<file path="src/rtl/bridge_arbiter.sv">
// Two-master round-robin arbiter and access sequencer in front of Bridge.
// Each access is latched at grant, stretched by WAIT_CYC wait states and completed with a one-cycle ack.
module bridge_arbiter #(
   parameter int WAIT_CYC    = 1,
   parameter int DEV_ID_WD   = 2,
   parameter int DEV_ADDR_WD = 8,
   parameter int DEV_COUNT   = 3
) (
   input  logic        clk,
   input  logic        reset,
   input  logic        m0_req,
   input  logic        m1_req,
   input  logic        m0_we,
   input  logic        m1_we,
   input  logic [31:0] m0_addr,
   input  logic [31:0] m1_addr,
   input  logic [31:0] m0_wd,
   input  logic [31:0] m1_wd,
   output logic        m0_ack,
   output logic        m1_ack,
   output logic [31:0] m_rd,
   output logic        m_err,
   output logic [31:0] PrAddr,
   output logic [31:0] PrWD,
   output logic        PrWE,
   input  logic [31:0] PrRD,
   output logic        busy
);

   typedef enum logic [1:0] {IDLE, BUSY, DONE} state_t;

   localparam logic [31:0] DEV_LIMIT     = 32'(DEV_COUNT);
   localparam logic [3:0]  WAIT_INIT     = 4'(WAIT_CYC);
   localparam logic        LAST_ON_GRANT = (WAIT_CYC == 0);

   state_t      state;
   logic        gnt;
   logic        last;
   logic [3:0]  cnt;
   logic        we;

   logic        pick;
   logic        sel_we;
   logic [31:0] sel_addr;
   logic [31:0] sel_wd;
   logic        bad;

   // An address is bad if its device ID is out of range or any bit above the ID field is set.
   function automatic logic addr_bad(input logic [31:0] a);
      logic [31:0] id;
      id = 32'(a[DEV_ADDR_WD+DEV_ID_WD-1:DEV_ADDR_WD]);
      return (id >= DEV_LIMIT) || (|a[31:DEV_ADDR_WD+DEV_ID_WD]);
   endfunction

   always_comb begin
      pick     = (m0_req && m1_req) ? ~last : m1_req;
      sel_we   = pick ? m1_we   : m0_we;
      sel_addr = pick ? m1_addr : m0_addr;
      sel_wd   = pick ? m1_wd   : m0_wd;
      bad      = addr_bad(PrAddr);
   end

   // The address/data outputs double as the transaction latches. The write strobe is
   // scheduled one edge ahead so that it lands exactly on the last BUSY cycle.
   always_ff @(posedge clk) begin
      if (reset) begin
         state  <= IDLE;
         gnt    <= 1'b0;
         last   <= 1'b1;
         cnt    <= 4'd0;
         we     <= 1'b0;
         PrAddr <= '0;
         PrWD   <= '0;
         PrWE   <= 1'b0;
         m_rd   <= '0;
         m_err  <= 1'b0;
         m0_ack <= 1'b0;
         m1_ack <= 1'b0;
         busy   <= 1'b0;
      end else begin
         m0_ack <= 1'b0;
         m1_ack <= 1'b0;
         PrWE   <= 1'b0;
         case (state)
            IDLE: begin
               if (m0_req || m1_req) begin
                  gnt    <= pick;
                  we     <= sel_we;
                  PrAddr <= sel_addr;
                  PrWD   <= sel_wd;
                  cnt    <= WAIT_INIT;
                  PrWE   <= sel_we & ~addr_bad(sel_addr) & LAST_ON_GRANT;
                  busy   <= 1'b1;
                  state  <= BUSY;
               end
            end
            BUSY: begin
               if (cnt != 4'd0) begin
                  cnt <= cnt - 4'd1;
                  if (cnt == 4'd1) begin
                     PrWE <= we & ~bad;
                  end
               end else begin
                  m_rd   <= (we || bad) ? '0 : PrRD;
                  m_err  <= bad;
                  m0_ack <= ~gnt;
                  m1_ack <= gnt;
                  state  <= DONE;
               end
            end
            DONE: begin
               last  <= gnt;
               m_err <= 1'b0;
               busy  <= 1'b0;
               state <= IDLE;
            end
            default: state <= IDLE;
         endcase
      end
   end

endmodule

</file>
<file path="config.mk">
export PLATFORM = asap7
export DESIGN_NAME = bridge_arbiter
export DESIGN_NICKNAME = d
export VERILOG_FILES = /design/src/rtl/bridge_arbiter.sv
export SDC_FILE = /design/constraint.sdc
export NUM_CORES = 1
export LEC_CHECK = 0
export BUFFER_PORTS_ARGS = -buffer_cell BUFx2_ASAP7_75t_R
export CAP_MARGIN = 40
export CORE_MARGIN = 2
export CORE_UTILIZATION = 46
export CORNER = BC
export CTS_BUF_LIST = BUFx2_ASAP7_75t_R
export CTS_CLUSTER_DIAMETER = 20
export DETAILED_ROUTE_END_ITERATION = 6
export GPL_ROUTABILITY_DRIVEN = 1
export PLACE_DENSITY = 0.83
export SLEW_MARGIN = 10
export SYNTH_ARGS = -nofsm -noshare
export SYNTH_HDL_FRONTEND = slang
export SYNTH_SLANG_ARGS = --single-unit
</file>
<file path="constraint.sdc">
# times in ps, capacitances in fF
create_clock -name clk -period 190 [get_ports clk]
set_input_delay 0 -clock clk [delete_from_list [all_inputs] [get_ports clk]]
set_output_delay 0 -clock clk [all_outputs]
set_load 1 [all_outputs]
</file>
### Word level (Yosys, flattened, before mapping)

Index checks and enable logic that the tools add are counted.

* register bits: 110
* bits of input ports: 166
* output and inout bits: 101

* add/subtract/negate cells: 1
* $lt $le $gt $ge: 1
* eq/ne operators: 6
* mux-type cells: 15
* bitwise gates (word level): 7
* reductions and logical operators: 18

Operators by type and width (number)
* $mux 32: 3
* $reduce_or 22->1: 1
* $reduce_and 2->1: 5
* $mux 4: 2
* $pmux 4 s2: 1
* $ne 2x2->1 const B: 3
* $not 1->1: 6
* $reduce_bool 2->1: 3
* $eq 4x1->1 const B: 1
* $mux 1: 4
* $mux 2: 2
* $pmux 1 s2: 2
* $pmux 2 s2: 1
* $reduce_bool 4->1: 1
* $reduce_or 4->1: 1
* $sub 4x1->4 const B: 1
* $logic_or 1x1->1: 3
* $reduce_and 3->1: 1
* $reduce_or 3->1: 1
* $eq 2x1->1 const B: 1
* $eq 2x2->1 const B: 1
* $ge 2x2->1 const B: 1
* $logic_not 2->1: 1
* $and 1x1->1: 1
* $logic_and 1x1->1: 1

### Depth between registers and ports, before layout

Gate-level depths: netlist of the first run.

* word-level depth: 4
* mapped depth: 6
* mapped depth without buffers: 4

### Worst setup path before layout of the first run

OpenSTA, ideal clock, no wires.

* path type: register -> register
* from: reg cnt[0]
* to: reg m_rd[22]
* data arrival time: 170.0 ps
* required time: 174.7 ps
* path slack: 4.7 ps
* cell stages (with the launch flop): 7
* clock period less this slack: 185.3 ps
* cell sequence: DFFHQNx1 AND4x1 AND3x1 BUFx3 BUFx2 AND3x1 AO32x2

* cells in the longest elaborated chain, start to end: 3

RTL lines
* start, declared: RTL line 39 `logic [3:0] cnt;`
* start signal, assigned: RTL line 99 `cnt <= cnt - 4'd1;`
* $reduce_bool 4->1: RTL line 98 `if (cnt != 4'd0) begin`
* $not 1->1 (no line)
* $reduce_and 2->1 (no line)
* end signal, assigned: RTL line 104 `m_rd <= (we || bad) ? '0 : PrRD;`
* end, declared: RTL line 21 `output logic [31:0] m_rd,`

No other way between the ends.
A chain may end at the register's enable or synchronous reset.

### Worst setup path in the final report of the first run

* from: reg PrAddr[14]
* to: reg m_rd[24]

* cells in the longest elaborated chain, start to end: 4

RTL lines
* start, declared: RTL line 23 `output logic [31:0] PrAddr,`
* start signal, assigned: RTL line 89 `PrAddr <= sel_addr;`
* $reduce_or 22->1: RTL line 52 `return (id >= DEV_LIMIT) || (|a[31:DEV_ADDR_WD+DEV_ID_WD]);`
* $logic_or 1x1->1: RTL line 52
* $logic_or 1x1->1: RTL line 104
* $mux 32: RTL line 104

No other way between the ends.

==> reports/metrics.csv, run 1 <==
metric;value;unit
grt-busiest-layer;M2;
cts_root_buf;BUFx2;
layout_commonest_cell;BUFx2;
ios;267;
synth.avg_cell_area;0.1223;µm²
n_antenna_cell;0;
grtUsagem2;0.1979;
fin_area;125.2;µm²
tightest_slew;100.1;ps
start_kind;flip-flop;
fill_cells;738;
cts.sinks;110;
drive_gt1_frac;0.6571;
hold_ws;4.478;ps
grt-ovfl-total;0;
cts_buffers;9;
max-slew-margin-rel;0.6871;
htreeDepth;3;
port-buffer-count;266;
ys_seq_area_frac;0.3974;
use_m3;0.1923;
final.period_utilization;1.009;
grt_pass1_vias;7654;
finalWeightedCongestion;0.5848;
clock_latency;52;ps
fp.dieW;17.25;µm
yosys_register_bits;110;
cts_tree;done;
dp_hpwl;1769;µm
clk_pin_slew;37;ps
drv_slew;0;
critPathArrivalTime;234;ps
vdd_drop_max;6.081;mV
synth_top_area_cell;DFFHQNx1;
yosysUniqueCellTypes;26;
multi_input_area;38.56;µm²
m4_usage;0.06481;
viasPerCell;6.829;
setup_viol;1;
nets;1377;
timing.final.ws_setup;-1.780;ps
die_area;297.4;µm²
drt_wl_total;2883;µm
layout_common_cells;572 x BUFx2, 132 x OA211x2, 110 x INVx1;
drv_cap;0;
yosys_warnings;1;
grt_max_degree;52;
violations;setup timing;
netlist_instances;660;
crit_path_cell_trace;AND4x1 -> AND5x2 -> AND4x2 -> BUFx4f -> AO32x2;
grt_usage;0.1017;
clockBufferDepth;2;
power_density;18190;nW/µm²
min_path_type;in2reg;
syn_area;80.72;µm²
async_reset_ff_frac;0;
status;finished with violations;
vias;8960;
worstPathRequired;232;ps
syn-num-nets;826;
die_h;17.25;µm
cpPeakStageDelay;46;ps
synth_area_leaders;DFFHQNx1 40%, OA211x2 19%, NAND2x1 7.6%;
stdcell_count;1312;
pre_cts_slack;5.193;ps
drtIter0Drc;269;
coreArea;170.8;µm²
crit_path_end_kind;flip-flop;
total_power;2.278;mW
rsz0062_at_grt;true;
drc;0;
hold_viol_final;0;
path_max_fanout;12;
place_area;102.1;µm²
slowest_stage;DFFHQNx1;
start_util;0.4727;
fin_crit;191.8;ps
skew;5.714;ps
dp_cells;996;
leakage;77.89;nW
max_freq;5.214;GHz
synth_top_area_share;0.3974;
drt-pass1-iter-count;4;
num_rows;48;
wl_per_cell;2.197;µm
postRouteAntennaNets;0;
setup.worst_path.class;reg2reg;
grt_pass1_wl;3947;µm
seqCellArea;32.09;µm²
ys.flop_type;DFFHQNx1;
syn2layout_area_growth;55.13;%
-- power by group --
| group | switching [mW] | internal (mW) | total (mW) |
|---|---|---|---|
| clock | 0.285 | 0.0848 | 0.370 |
| combinational | 0.369 | 0.490 | 0.859 |
| sequential | 0.0611 | 0.988 | 1.05 |
| total | 0.715 | 1.56 | 2.28 |
-- cells in the mapped netlist, drive strengths merged, types with 3 or more instances --
cell type	n
AND5	4
OA21	3
AO32	33
OAI21	5
INV	111
AO21	66
AND3	36
AND4	6
DFFHQN	110
OR3	3
NAND2	70
AND2	4
OA211	132
BUF	68
-- worst paths after layout --
kind | to | start | slack [ps] | cells past startpoint
setup reg to reg | m_rd[24]$_SDFFE_PP0P_ | PrAddr[14]$_SDFFE_PP0P_ | -2 | 5
hold / removal | m_rd[26]$_SDFFE_PP0P_ | PrRD[26] | 4 | 6
hold reg to reg | m0_ack$_SDFF_PP0_ | gnt$_SDFFE_PP0P_ | 43 | 1
setup / recovery | m_rd[24]$_SDFFE_PP0P_ | PrAddr[14]$_SDFFE_PP0P_ | -2 | 5
-- worst max-delay path, delay by kind of cell, from the launching register on --
kind,cells,cell delay (ps)
simple gates,3,89
flops,1,46
compound gates,1,24
buf+inv,1,21
-- registers in the layout, indices dropped and copies added (netlist names) --
| signal | count |
|---|---|
| PrAddr | 32 |
| PrWD | 32 |
| PrWE | 1 |
| busy | 1 |
| cnt | 4 |
| gnt | 1 |
| last | 1 |
| m0_ack | 1 |
| m1_ack | 1 |
| m_err | 1 |
| m_rd | 32 |
| state | 2 |
| we | 1 |
-- routing by layer --
layer	routed length (µm)	up-vias
M2	885	4557
M5	174	0
M6	0	0
M1	-	3420
M4	443	174
M7	0	-
M3	1380	809
-- final cells by class --
cell class	instances	area share
clock inverter	6	0.003027
multi-input combinational	371	0.3080
tap	96	0.02236
sequential	110	0.2563
timing repair buffer	608	0.3656
clock buffer	10	0.005822
inverter	111	0.03889
-- cell families after synthesis --
group / Yosys count / synth area share
buffers and inverters: 179 / 0.1248
and+or+nand+nor: 130 / 0.1474
DFF: 110 / 0.3974
AOI/OAI and AO/OA: 241 / 0.3304
-- timing repair --
item,in CTS,in global routing
setup buffers,0,3
resized for setup,0,3
hold buffers,203,93
endpoints found under the hold margin,105,43
endpoints found under the setup margin,0,29
-- per-stage QoR --
stage | util | setup TNS, ps
final | 0.7333 | -1.780
after global routing | 0.7333 | -56.94
after CTS | 0.6913 | 0
after detailed placement | 0.5981 | 0
after global placement | 0.5981 | 0
after floorplan | - | 0
(Power assumes the default switching activity.)
==> inputs of run 2 (changes only) <==
- CORE_UTILIZATION: 46 -> 45
- CTS_BUF_LIST: BUFx2_ASAP7_75t_R -> BUFx16f_ASAP7_75t_R
- PLACE_DENSITY: 0.83 -> 0.82
==> reports/metrics.csv, run 2 (synthesis gave the netlist of run 1 again) <==
metric;value;unit;change
status;completed;;was finished with violations
drive_gt1_frac;0.5996;;was 0.6571
wl_per_cell;2.194;µm;was 2.197 µm
path_max_fanout;17;;was 12
seqCellArea;32.08;µm²;was 32.09 µm²
setup_viol;0;;was 1
viasPerCell;6.815;;was 6.829
drt-pass1-iter-count;4;;unchanged
ios;267;;unchanged
syn2layout_area_growth;43.06;%;was 55.13%
critPathArrivalTime;211;ps;was 234 ps
pre_cts_slack;6.877;ps;was 5.193 ps
finalSetupTns;0;ps;was -1.780 ps
drt_wl_total;2505;µm;was 2883 µm
start_util;0.4574;;was 0.4727
die_h;17.39;µm;was 17.25 µm
vdd_drop_max;8.622;mV;was 6.081 mV
layout_commonest_cell;BUFx2;;unchanged
grt_max_degree;65;;was 52
die_area;302.5;µm²;was 297.4 µm²
fin_crit;183.0;ps;was 191.8 ps
grt_pass1_vias;7388;;was 7654
final.period_utilization;0.9631;;was 1.009
r2r_setup_slack;7;ps;was -2 ps
cts_tree;done;;unchanged
reg2reg_from;PrAddr[25]$_SDFFE_PP0P_;;was PrAddr[14]$_SDFFE_PP0P_
nets;1206;;was 1377
min_path_type;in2reg;;unchanged
layout_common_cells;400 x BUFx2, 132 x OA211x2, 110 x DFFHQNx1, 110 x INVx1, 70 x NAND2x1;;was 572 x BUFx2, 132 x OA211x2, 110 x INVx1
htreeDepth;3;;unchanged
dp_cells;993;;was 996
cts_buffers;9;;unchanged
cts_setup_buffers;0;;unchanged
timing.final.ws_setup;7.010;ps;was -1.780 ps
clockBufferDepth;2;;unchanged
power_density;23320;nW/µm²;was 18190 nW/µm²
min_from;m1_req;;was PrRD[26]
cpPeakStageDelay;40;ps;was 46 ps
crit_path_cell_trace;AND4x1 -> AND5x1 -> AND4x2 -> BUFx6f -> AO32x2;;was AND4x1 -> AND5x2 -> AND4x2 -> BUFx4f -> AO32x2
grt_usage;0.09769;;was 0.1017
drv_slew;0;;unchanged
num_rows;49;;was 48
leakage;72.95;nW;was 77.89 nW
fp.dieW;17.39;µm;was 17.25 µm
max-slew-margin-rel;0.6854;;was 0.6871
drc;0;;unchanged
postRouteAntennaNets;0;;unchanged
n_antenna_cell;0;;unchanged
dp_hpwl;1793;µm;was 1769 µm
cts_root_buf;BUFx16f;;was BUFx2
rsz0062_at_grt;false;;was true
coreArea;176.5;µm²;was 170.8 µm²
hold_viol_final;0;;unchanged
clock_latency;40;ps;was 52 ps
port-buffer-count;266;;unchanged
slowest_stage;DFFHQNx1;;unchanged
drtIter0Drc;212;;was 269
clk_pin_slew;12;ps;was 37 ps
cts.sinks;110;;unchanged
fill_cells;857;;was 738
start_kind;flip-flop;;unchanged
grt_pass1_wl;3822;µm;was 3947 µm
vias;7783;;was 8960
finalWeightedCongestion;0.5552;;was 0.5848
crit_path_end_kind;flip-flop;;unchanged
max_freq;5.465;GHz;was 5.214 GHz
multi_input_area;38.56;µm²;unchanged
drv_cap;0;;unchanged
tightest_slew;100.7;ps;was 100.1 ps
worstPathRequired;218;ps;was 232 ps
crit_start;PrAddr[25]$_SDFFE_PP0P_;;was PrAddr[14]$_SDFFE_PP0P_
grt-ovfl-total;0;;unchanged
stdcell_count;1142;;was 1312
skew;4.451;ps;was 5.714 ps
hold_ws;5.053;ps;was 4.478 ps
top_regs;PrAddr: 32 flops, PrWD: 32 flops, m_rd: 32 flops;;unchanged
setup.worst_path.class;reg2reg;;unchanged
run 2: cell types whose count changed in the layout (fill, tap and decap cells not counted), moves of 3 or more:
cell / change
INVx2: -3
BUFx16f: +11
BUFx2: -172
BUFx6f: -4
BUFx3: -5
run 2: per-stage QoR:
| step | power [mW] | utilization | instance area (µm²) |
|---|---|---|---|
| 5_1_grt | 2.763 | 0.6544 | 115.5 |
| 3_3_place_gp | 1.761 | 0.5773 | 101.9 |
| 3_5_place_dp | 1.764 | 0.5773 | 101.9 |
| 2_1_floorplan | 1.534 | - | 80.71 |
| 6_report | 2.692 | 0.6544 | 115.5 |
| 4_1_cts | 2.696 | 0.6544 | 115.5 |
run 2: worst max-delay path: cells and delay by family (launching register included):
family                 cells  cell delay, ps
AO/OA/AOI/OAI              1              23
buffers and inverters      1              18
flip-flops                 1              40
AND/OR/NAND/NOR            3              88
run 2: path summary, 6_finish.rpt:
check | end | cells past startpoint
hold / removal | cnt[3]$_SDFFE_PP0P_ | 4
setup reg to reg | m_rd[2]$_SDFFE_PP0P_ | 5
hold reg to reg | m0_ack$_SDFF_PP0_ | 1
setup / recovery | m_rd[2]$_SDFFE_PP0P_ | 5
run 2: final cells by class:
| class | instances | area share |
|---|---|---|
| clock buffer | 11 | 0.03056 |
| sequential | 110 | 0.2778 |
| clock inverter | 4 | 0.002652 |
| inverter | 111 | 0.04217 |
| timing repair buffer | 437 | 0.2881 |
| tap | 98 | 0.02475 |
| multi-input combinational | 371 | 0.3340 |
run 2: report_power, final:
part	total [mW]	internal [mW]	switching (mW)
registers	1.05	0.995	0.0590
clock network	0.887	0.536	0.351
logic	0.752	0.419	0.334
run 2: what timing repair did:
item	in CTS	in global routing
hold endpoints to repair	103	0
gates resized for setup	0	0
hold buffers	134	0
run 2: per-layer routing:
layer,vias to the layer above,routed length (µm),part of all wire,global-route usage
M4,152,381,0.15,0.06307
M2,3920,832,0.33,0.1943
M1,3077,-,-,-
M3,634,1098,0.44,0.1783
M6,0,0,0,0
M7,-,0,0,0
M5,0,193,0.077,0.04694
==> inputs of run 3 (changes only) <==
- CORE_ASPECT_RATIO: not set -> 0.6
- SKIP_CTS_REPAIR_TIMING: not set -> 1
==> reports/metrics.csv, run 3 (synthesis gave the netlist of run 1 again) <==
metric;value;unit;change
drv_slew;0;;unchanged
skew;4.601;ps;was 4.451 ps
switching_power;770.1;µW;was 743.5 µW
cts_buffers;9;;unchanged
drive_gt1_frac;0.6011;;was 0.5996
num_rows;37;;was 49
fin_area;115.4;µm²;was 115.5 µm²
top_regs;PrAddr: 32 flops, PrWD: 32 flops, m_rd: 32 flops;;unchanged
n_antenna_cell;0;;unchanged
power_density;23290;nW/µm²;was 23320 nW/µm²
multi_input_area;38.56;µm²;unchanged
die_h;14.37;µm;was 17.39 µm
coreArea;172.1;µm²;was 176.5 µm²
tightest_slew;123.5;ps;was 100.7 ps
drt_wl_total;2572;µm;was 2505 µm
path_max_fanout;43;;was 17
drt-pass1-iter-count;4;;unchanged
fill_cells;832;;was 857
postRouteAntennaNets;0;;unchanged
start_kind;flip-flop;;unchanged
comb_power_share;0.283;;was 0.279
final.period_utilization;0.9924;;was 0.9631
pwr-share-clk;0.324;;was 0.329
cts_tree;done;;unchanged
max-slew-margin-rel;0.6141;;was 0.6854
crit_path_end_kind;flip-flop;;unchanged
port-buffer-count;266;;unchanged
layout_common_cells;400 x BUFx2, 132 x OA211x2, 110 x DFFHQNx1, 110 x INVx1, 70 x NAND2x1;;unchanged
switching_share;0.2865;;was 0.2762
place_area;101.4;µm²;was 101.9 µm²
pre_cts_slack;4.754;ps;was 6.877 ps
ios;267;;unchanged
layout_commonest_cell;BUFx2;;unchanged
fin_util;0.6707;;was 0.6544
fp.dieW;21.29;µm;was 17.39 µm
leakage;73.08;nW;was 72.95 nW
rsz0062_at_grt;false;;unchanged
seqPwrFrac;0.393;;was 0.391
m4_usage;0.06929;;was 0.06307
nets;1209;;was 1206
drc;0;;unchanged
viasPerCell;7.189;;was 6.815
grtUsagem2;0.1915;;was 0.1943
vias;8066;;was 7783
grt_max_degree;98;;was 65
die_area;306.0;µm²;was 302.5 µm²
grt_pass1_wl;3520;µm;was 3822 µm
critPathArrivalTime;218;ps;was 211 ps
worstPathRequired;219;ps;was 218 ps
drtIter0Drc;299;;was 212
cts_root_buf;BUFx16f;;unchanged
grt-ovfl-total;0;;unchanged
start_util;0.4690;;was 0.4574
vdd_drop_max;8.335;mV;was 8.622 mV
grt_usage;0.08890;;was 0.09769
max_freq;5.304;GHz;was 5.465 GHz
setup.worst_path.class;reg2reg;;unchanged
dp_hpwl;1860;µm;was 1793 µm
status;completed;;unchanged
clock_latency;40;ps;about the same
syn2layout_area_growth;42.99;%;was 43.06%
finalSetupTns;0;ps;unchanged
setup_viol;0;;unchanged
wl_per_cell;2.292;µm;was 2.194 µm
p_int;1.918;mW;was 1.949 mW
htreeDepth;3;;unchanged
timing.final.ws_setup;1.448;ps;was 7.010 ps
grt-busiest-layer;M2;;unchanged
hold_viol_final;0;;unchanged
min_path_type;in2reg;;unchanged
grt_pass1_vias;6440;;was 7388
drv_cap;0;;unchanged
clockBufferDepth;2;;unchanged
use_m3;0.1416;;was 0.1783
fin_crit;188.6;ps;was 183.0 ps
clk_pin_slew;13;ps;was 12 ps
finalWeightedCongestion;0.5733;;was 0.5552
cts.sinks;110;;unchanged
seqCellArea;32.08;µm²;unchanged
run 3: power groups by stage:
| stage | clock [mW] | sequential, mW | combinational (mW) |
|---|---|---|---|
| floorplan | 0 | 1.08 | 0.453 |
| global placement | 0 | 1.08 | 0.687 |
| detailed placement | 0 | 1.08 | 0.690 |
| CTS | 0.877 | 1.06 | 0.693 |
| global route | 0.903 | 1.06 | 0.793 |
| finish | 0.871 | 1.06 | 0.761 |
run 3: final timing paths:
check        slack (ps)                      to             startpoint  cells after the start
max                   1    PrWD[7]$_SDFFE_PP0P_  state[0]$_SDFFE_PP0P_                      5
min reg2reg          43       m0_ack$_SDFF_PP0_       gnt$_SDFFE_PP0P_                      1
max reg2reg           1    PrWD[7]$_SDFFE_PP0P_  state[0]$_SDFFE_PP0P_                      5
min                   5  PrAddr[8]$_SDFFE_PP0P_             m0_addr[8]                      4
run 3: final cells by class:
cell class | instances | area share
clock buffer | 10 | 0.02779
sequential | 110 | 0.2779
inverter | 111 | 0.04219
clock inverter | 6 | 0.008717
multi-input combinational | 371 | 0.3341
timing repair buffer | 440 | 0.2906
tap | 74 | 0.01870
run 3: worst max-delay path: stages, from the launching register on:
cell and delay, ps:
DFFHQNx1 51, AND2x2 24, OAI21x1 13, BUFx6f 22, NAND2x1 19, OA211x2 22
run 3: per-stage QoR:
| step | total power, mW | hold WS, ps | cells |
|---|---|---|---|
| floorplan | 1.534 | 9.734 | 660 |
| global placement | 1.767 | 18.81 | 972 |
| detailed placement | 1.771 | 18.61 | 972 |
| CTS | 2.627 | -25.46 | 988 |
| global route | 2.756 | 4.343 | 1122 |
| finish | 2.688 | 5.124 | 1122 |
run 3: metal layers:
layer	share of wire	routed length [µm]
M2	0.34	874
M3	0.42	1072
M4	0.17	439
M5	0.072	185
M6	0	0
M7	0	0
